--- config.mk ---
export PLATFORM = asap7
export DESIGN_NAME = branch_sequencer
export DESIGN_NICKNAME = d
export VERILOG_FILES = /design/src/rtl/cpu_pkg.sv /design/src/rtl/jcn_cond_eval.sv /design/src/rtl/branch_sequencer.sv
export SDC_FILE = /design/constraint.sdc
export NUM_CORES = 1
export LEC_CHECK = 0
export BUFFER_PORTS_ARGS = -buffer_cell BUFx2_ASAP7_75t_R
export CORE_MARGIN = 0.75
export CORE_UTILIZATION = 54
export CORNER = BC
export CTS_CLUSTER_SIZE = 28
export DETAILED_ROUTE_END_ITERATION = 16
export GPL_ROUTABILITY_DRIVEN = 0
export GPL_TIMING_DRIVEN = 1
export PLACE_DENSITY = 0.88
export SLEW_MARGIN = 40
export SYNTH_ARGS = -nofsm -noshare
export SYNTH_HDL_FRONTEND = slang
export SYNTH_SLANG_ARGS = --single-unit
--- constraint.sdc ---
# times in ps, capacitances in fF
create_clock -name clk -period 240 [get_ports clk]
set_input_delay 12 -clock clk [delete_from_list [all_inputs] [get_ports clk]]
set_output_delay 12 -clock clk [all_outputs]
set_load 3 [all_outputs]
--- src/rtl/cpu_pkg.sv ---
// Shared definitions for the 4-bit CPU core program-flow logic:
// opcode nibbles, instruction-cycle phases and the sequencer state type.
package cpu_pkg;

    localparam logic [3:0] OPR_JCN     = 4'h1;
    localparam logic [3:0] OPR_FIM_SRC = 4'h2;
    localparam logic [3:0] OPR_FIN_JIN = 4'h3;
    localparam logic [3:0] OPR_JUN     = 4'h4;
    localparam logic [3:0] OPR_JMS     = 4'h5;
    localparam logic [3:0] OPR_ISZ     = 4'h7;
    localparam logic [3:0] OPR_BBL     = 4'hC;

    localparam logic [2:0] CYC_M1 = 3'd3;
    localparam logic [2:0] CYC_M2 = 3'd4;
    localparam logic [2:0] CYC_X3 = 3'd7;

    typedef enum logic {
        FETCH1 = 1'b0,
        FETCH2 = 1'b1
    } seqState_t;

    // FIM and SRC share OPR 0x2; only FIM (OPA[0]=0) carries an operand word.
    function automatic logic isTwoWord(input logic [3:0] opr, input logic [3:0] opa);
        case (opr)
            OPR_JCN, OPR_JUN, OPR_JMS, OPR_ISZ: isTwoWord = 1'b1;
            OPR_FIM_SRC:                        isTwoWord = ~opa[0];
            default:                            isTwoWord = 1'b0;
        endcase
    endfunction

endpackage

--- src/rtl/jcn_cond_eval.sv ---
// Conditional-jump evaluation. OPA[3] inverts the OR of the selected tests:
// OPA[2] accumulator zero, OPA[1] carry set, OPA[0] test pin low.
module jcn_cond_eval (
    input  logic [3:0] opa,
    input  logic       accZero,
    input  logic       carryFlag,
    input  logic       testIn,
    output logic       jumpTaken
);

    // Purely combinational condition reduction.
    always_comb begin
        jumpTaken = opa[3] ^ ((opa[2] & accZero) | (opa[1] & carryFlag) | (opa[0] & ~testIn));
    end

endmodule

--- src/rtl/branch_sequencer.sv ---
// Program-flow controller: tracks one/two-word instructions across the
// 8-phase instruction cycle and decides every PC redirect and stack strobe.
//
//   state  | meaning
//   -------+-----------------------------------------------------------
//   FETCH1 | first (or only) word; latches OPR/OPA, runs JIN and BBL
//   FETCH2 | operand word; latches A2/A1, runs JUN/JMS/JCN/ISZ/FIM
//
// Strobes are decoded from registered state and latched nibbles, gated to
// phase 7, so they fire exactly once at the edge ending the instruction.
module branch_sequencer
    import cpu_pkg::*;
(
    input  logic        clk,
    input  logic        rst,
    input  logic [2:0]  cycle,
    input  logic [3:0]  romData,
    input  logic [11:0] pcAddr,
    input  logic        accZero,
    input  logic        carryFlag,
    input  logic        testIn,
    input  logic        iszZero,
    input  logic [7:0]  pairData,
    input  logic [11:0] stackTop,
    output logic        pcLoad,
    output logic [11:0] pcNew,
    output logic        push,
    output logic        pop,
    output logic [11:0] retAddr,
    output logic        secondWord
);

    seqState_t   state;
    seqState_t   stateNext;
    logic [3:0]  opr;
    logic [3:0]  opa;
    logic [3:0]  a2;
    logic [3:0]  a1;
    logic [11:0] nextAddr;
    logic        jcnTaken;
    logic        lastPhase;

    assign nextAddr   = pcAddr + 12'd1;
    assign lastPhase  = (cycle == CYC_X3);
    assign secondWord = (state == FETCH2);

    jcn_cond_eval uJcnCond (
        .opa       (opa),
        .accZero   (accZero),
        .carryFlag (carryFlag),
        .testIn    (testIn),
        .jumpTaken (jcnTaken)
    );

    // State register and nibble latches; reset aborts any instruction in flight.
    always_ff @(posedge clk) begin
        if (rst) begin
            state <= FETCH1;
            opr   <= 4'h0;
            opa   <= 4'h0;
            a2    <= 4'h0;
            a1    <= 4'h0;
        end else begin
            state <= stateNext;
            if (state == FETCH1) begin
                if (cycle == CYC_M1) opr <= romData;
                if (cycle == CYC_M2) opa <= romData;
            end else begin
                if (cycle == CYC_M1) a2 <= romData;
                if (cycle == CYC_M2) a1 <= romData;
            end
        end
    end

    // Next-state: word boundary is the phase-7 edge.
    always_comb begin
        stateNext = state;
        if (lastPhase) begin
            if (state == FETCH1) begin
                stateNext = isTwoWord(opr, opa) ? FETCH2 : FETCH1;
            end else begin
                stateNext = FETCH1;
            end
        end
    end

    // Redirect and stack strobe decode for the instruction ending this cycle.
    always_comb begin
        pcLoad  = 1'b0;
        pcNew   = 12'h000;
        push    = 1'b0;
        pop     = 1'b0;
        retAddr = 12'h000;
        if (lastPhase) begin
            if (state == FETCH1) begin
                if (opr == OPR_FIN_JIN && opa[0]) begin
                    pcLoad = 1'b1;
                    pcNew  = {nextAddr[11:8], pairData};
                end else if (opr == OPR_BBL) begin
                    pcLoad = 1'b1;
                    pop    = 1'b1;
                    pcNew  = stackTop;
                end
            end else begin
                case (opr)
                    OPR_JUN: begin
                        pcLoad = 1'b1;
                        pcNew  = {opa, a2, a1};
                    end
                    OPR_JMS: begin
                        pcLoad  = 1'b1;
                        pcNew   = {opa, a2, a1};
                        push    = 1'b1;
                        retAddr = nextAddr;
                    end
                    OPR_JCN: begin
                        if (jcnTaken) begin
                            pcLoad = 1'b1;
                            pcNew  = {nextAddr[11:8], a2, a1};
                        end
                    end
                    OPR_ISZ: begin
                        if (!iszZero) begin
                            pcLoad = 1'b1;
                            pcNew  = {nextAddr[11:8], a2, a1};
                        end
                    end
                    default: ;
                endcase
            end
        end
    end

endmodule

Word level (Yosys, flattened, before mapping)
Cells that the tools add are included.
Word-level totals
  flip-flop bits (word level): 17
  bits of input ports: 45
  output and inout bits: 28
Cells by class
  add/subtract/negate cells: 1
  eq/ne operators: 10
  muxes and demuxes: 28
  bitwise gates (word level): 9
  reductions and logical operators: 7
Operators by type and width (number)
  12-bit 2-to-1 mux: 9
  12-bit case mux with 3 select lines: 1
  1-bit 2-to-1 mux: 16
  12-bit by 1-bit adder with 12-bit output, second input constant: 1
  4-bit by 3-bit equality test with 1-bit output, second input constant: 3
  4-bit by 2-bit equality test with 1-bit output, second input constant: 2
  2-bit AND reduction: 4
  3-bit equality test, second input constant: 2
  4-bit by 1-bit equality test with 1-bit output, second input constant: 1
  4-bit equality test, second input constant: 1
  4-bit OR reduction: 1
  1-bit AND: 3
  3-bit by 2-bit equality test with 1-bit output, second input constant: 1
  1-bit inverter: 3
  1-bit case mux with 3 select lines: 1
  1-bit OR: 2
  1-bit case mux with 2 select lines: 1
  2-bit OR reduction: 1
  1-bit logical AND: 1
  1-bit bitwise XOR: 1

Depth between registers and ports, before layout
  word-level depth: 8
  depth in mapped cells: 7
  depth with buffers taken out: 5

Hierarchy
Synthesis repeated with hierarchy kept, for this count alone.
Unflattened totals
  cell total of the unflattened synthesis: 165
  area, all modules: 20.499 um^2
Modules (own cells, without submodules)
  branch_sequencer: times used 1, cells each 162, area each 20.120 um^2, seq. area each 4.957 um^2
  jcn_cond_eval: times used 1, cells each 3, area each 0.379 um^2, seq. area each 0.000 um^2

Worst setup path before layout
Ideal clock, no wire load.
  kind: register to output
  from: reg opr[0]
  to: out pcNew[10]
  arrival time: 160.1 ps
  data required time: 228.0 ps
  slack: 67.9 ps
  cell stages (with the launch flop): 7
  path buffers: 1
  path through: DFFHQNx1 INVx1 BUFx3 OR5x1 AO21x1 NAND2x1 OA21x2
On the way
  longest elaborated chain between the ends: 5
  elaborated cells on any way between the ends: 13
  those cells by class: 6 x eq/ne; 5 x mux; 2 x reduce/logical
Ends and longest elaborated chain
  start, declared: line branch_sequencer.sv:35  | logic [3:0] opr;
  start signal, assigned: line branch_sequencer.sv:66  | if (cycle == CYC_M1) opr <= romData;
  4-bit by 3-bit equality test with 1-bit output, or another cell as far along: line branch_sequencer.sv:105  | case (opr)
  2-bit OR reduction (no source line), or another cell as far along
  12-bit case mux with 3 select lines or 12-bit 2-to-1 mux (tied branches): line branch_sequencer.sv:105, branch_sequencer.sv:96
  12-bit 2-to-1 mux (*): line branch_sequencer.sv:95  | if (state == FETCH1) begin
  12-bit 2-to-1 mux (*): line branch_sequencer.sv:94  | if (lastPhase) begin
  end, declared: line branch_sequencer.sv:26  | output logic [11:0] pcNew,
Mark *: on every way between the ends. The rest lies on a longest branch, timed or not.

Worst setup path after layout
  from: reg opr[2]
  to: out pcNew[10]
The elaborated chain is that of the path after synthesis.

==> key figures <==
Finish
  – Area Growth Syn to Fin: 30.08%
  – Most common cell after layout, fill and taps aside: BUFx2
  – Layout cell share with drive strength beyond 1: 51.14%
  – Final net count: 310
  – Register area: 4.986 µm²
  – Post-route cell area: 29.13 µm²
  – Ant. Diodes: 0
  – Non-filler cells, final: 310
  – FILL cells: 229
  – Commonest non-fill, non-tap cells in the layout: BUFx2, NAND2x1, INVx1, OA211x2, DFFHQNx1
  – Final Util: 73.00%
  – Area of the multi-input gates: 15.59 µm²

Timing
  – Fin. max-slew vios: 0
  – RSZ-0062 raised after global routing: no
  – Setup TNS: 0 ps
  – Minimum clock period: 231.6 ps
  – FMAX: 4318 MHz
  – Hold Violations, Final: 0
  – Tcrit/Tclk final: 96.50%
  – WHS: 0.2565 ps
  – Skew final: 2.969 ps
  – Rel. slew slack: 79.52%
  – Final setup violation count: 0
  – Worst slew pin tran: 65.54 ps

Placed design
  – Placed insts: 303
  – Post-DP HPWL: 421.3 µm
  – IO buf count: 72
  – Post-DP Area: 28.21 µm²

Floorplanning
  – IO Count: 73
  – Die area: 63.03 µm²
  – Rows: 23
  – Die span in x: 7.939 µm
  – Core area: 39.91 µm²
  – Initial Util: 56.12%
  – Die height: 7.939 µm

Worst hold path
  – Worst min path class: primary input to register

Setup path
  – CP Capture Type: output port
  – Arrival @ worst endpoint: 220 ps
  – Worst Path Required: 228 ps
  – Largest fanout on the critical path: 13
  – CP Launch Type: register
  – Critical path class: register to output port

Power and ir drop
  – Peak VDD IR: 3.408 mV
  – Leakage power: 19.50 nW
  – Pwr dens: 8921 nW/µm²

Clock network
  – CTS tree: built
  – Sink Count: 17
  – # H-tree levels: 1
  – Hold_buf cts: 0
  – CTS buffer count: 3
  – Max Buffers Root-to-Sink: 2
  – Worst-skew pair later-pin latency: 33 ps
  – Worst-path clk slew: 23 ps
  – Root Buffer: BUFx2

Run status
  – Status: finished clean

Yosys
  – Top FF cell, synth: DFFHQNx1
  – Synthesis-stage register bit count: 17
  – Ys Warns: 1
  – Async SR Flop Fraction: 0%
  – Synth cell types: 32
  – Mapped Area: 22.40 µm²
  – Sequential element share of the synthesized area: 22.14%
  – Post-Syn Instances: 194
  – Mapped Nets: 239
  – Average cell area after synthesis: 0.1154 µm²

Global routing
  – Vias in the first global route: 1969
  – Largest net degree at the start of global routing: 18
  – First-pass GRT wire length: 800 µm
  – Grt ovf: 0
  – GRT Util Overall: 9.846%

Route
  – Wire per inst: 1.671 µm
  – First DRT Iteration DRCs: 25
  – Routed WL: 518 µm
  – Post-route DRC: 0
  – Via Count: 2147
  – Post-DRT Antenna Nets: 0
  – Pre-antenna DRT Iters: 2
  – Via density per instance: 6.926

Run
  – Max Cap Violations: 0
## metrics by stage
step | setup WS, ps | power, mW
floorplan | 67.90 | 0.1594
global placement | 41.65 | 0.1816
detailed placement | 39.12 | 0.1822
CTS | 3.902 | 0.2578
global route | 1.537 | 0.2651
finish | 8.395 | 0.2599
## report_power, final
| group | internal (mW) | leakage, nW | switching [mW] |
|---|---|---|---|
| clock network | 0.0450 | 0.359 | 0.0344 |
| registers | 0.111 | 2.88 | 0.00499 |
| logic | 0.0346 | 16.3 | 0.0303 |
## cell families after synthesis
| group | after synthesis | share of synthesized area [%] |
|---|---|---|
| flops | 17 | 22.14 |
| fa+ha+maj | 1 | 0.5859 |
| simple gates | 81 | 33.79 |
| compound gates | 50 | 25.78 |
| xor+xnor | 12 | 8.659 |
| buf+inv | 33 | 9.049 |
## final timing paths
path | to | start | slack (ps) | cells after the start
worst max-delay path | pcNew[10] | opr[2] | 8 | 6
worst max register to register | secondWord | opr[2] | 83 | 5
worst min-delay path | a2[0] | romData[0] | 0.3 | 2
worst min register to register | a1[1] | a1[1] | 58 | 2
## sequential cells by signal, indices dropped and copies added (netlist names)
register / cells
a1: 4
a2: 4
opa: 4
opr: 4
secondWord: 1
## routing by layer
metal  wire length [µm]  GRT usage (%)
M3                  246          19.41
M7                    0              0
M2                  190          22.91
M6                    0              0
M4                   42          1.251
M5                   38          4.100
## critical path, stage by stage, from the launching register on
cell	delay, ps
DFFHQNx2	61
INVx1	22
AND5x1	33
OA21x2	18
OA21x2	19
OA21x2	17
BUFx2	16
## cells in the mapped netlist (6+ instances only)
cell	instances	area [µm²]
AND2x2	8	0.6998
AND3x1	13	1.137
AO21x1	6	0.5249
AO22x1	8	1.050
AO32x1	10	1.166
BUFx2	9	0.6561
DFFHQNx1	17	4.957
INVx1	19	0.8311
NAND2x1	29	2.537
NOR2x1	7	0.6124
OA211x2	17	1.983
OR5x1	7	0.8165
XNOR2x2	6	0.9623
## cell type report
cell class / instances / share of cell area, %
multi-input cells: 144 / 53.50
flip-flops and latches: 17 / 17.12
repair buffers: 78 / 19.82
well taps: 46 / 4.605
inverters: 21 / 3.403
clock buffers: 4 / 1.552
## repair_timing
item	4_1_cts	5_1_grt
setup buffers	0	3
gates resized for setup	1	2
endpoints found under the setup margin	2	12
pin swaps	0	0
No activity file was read; power rests on OpenSTA's default activity.
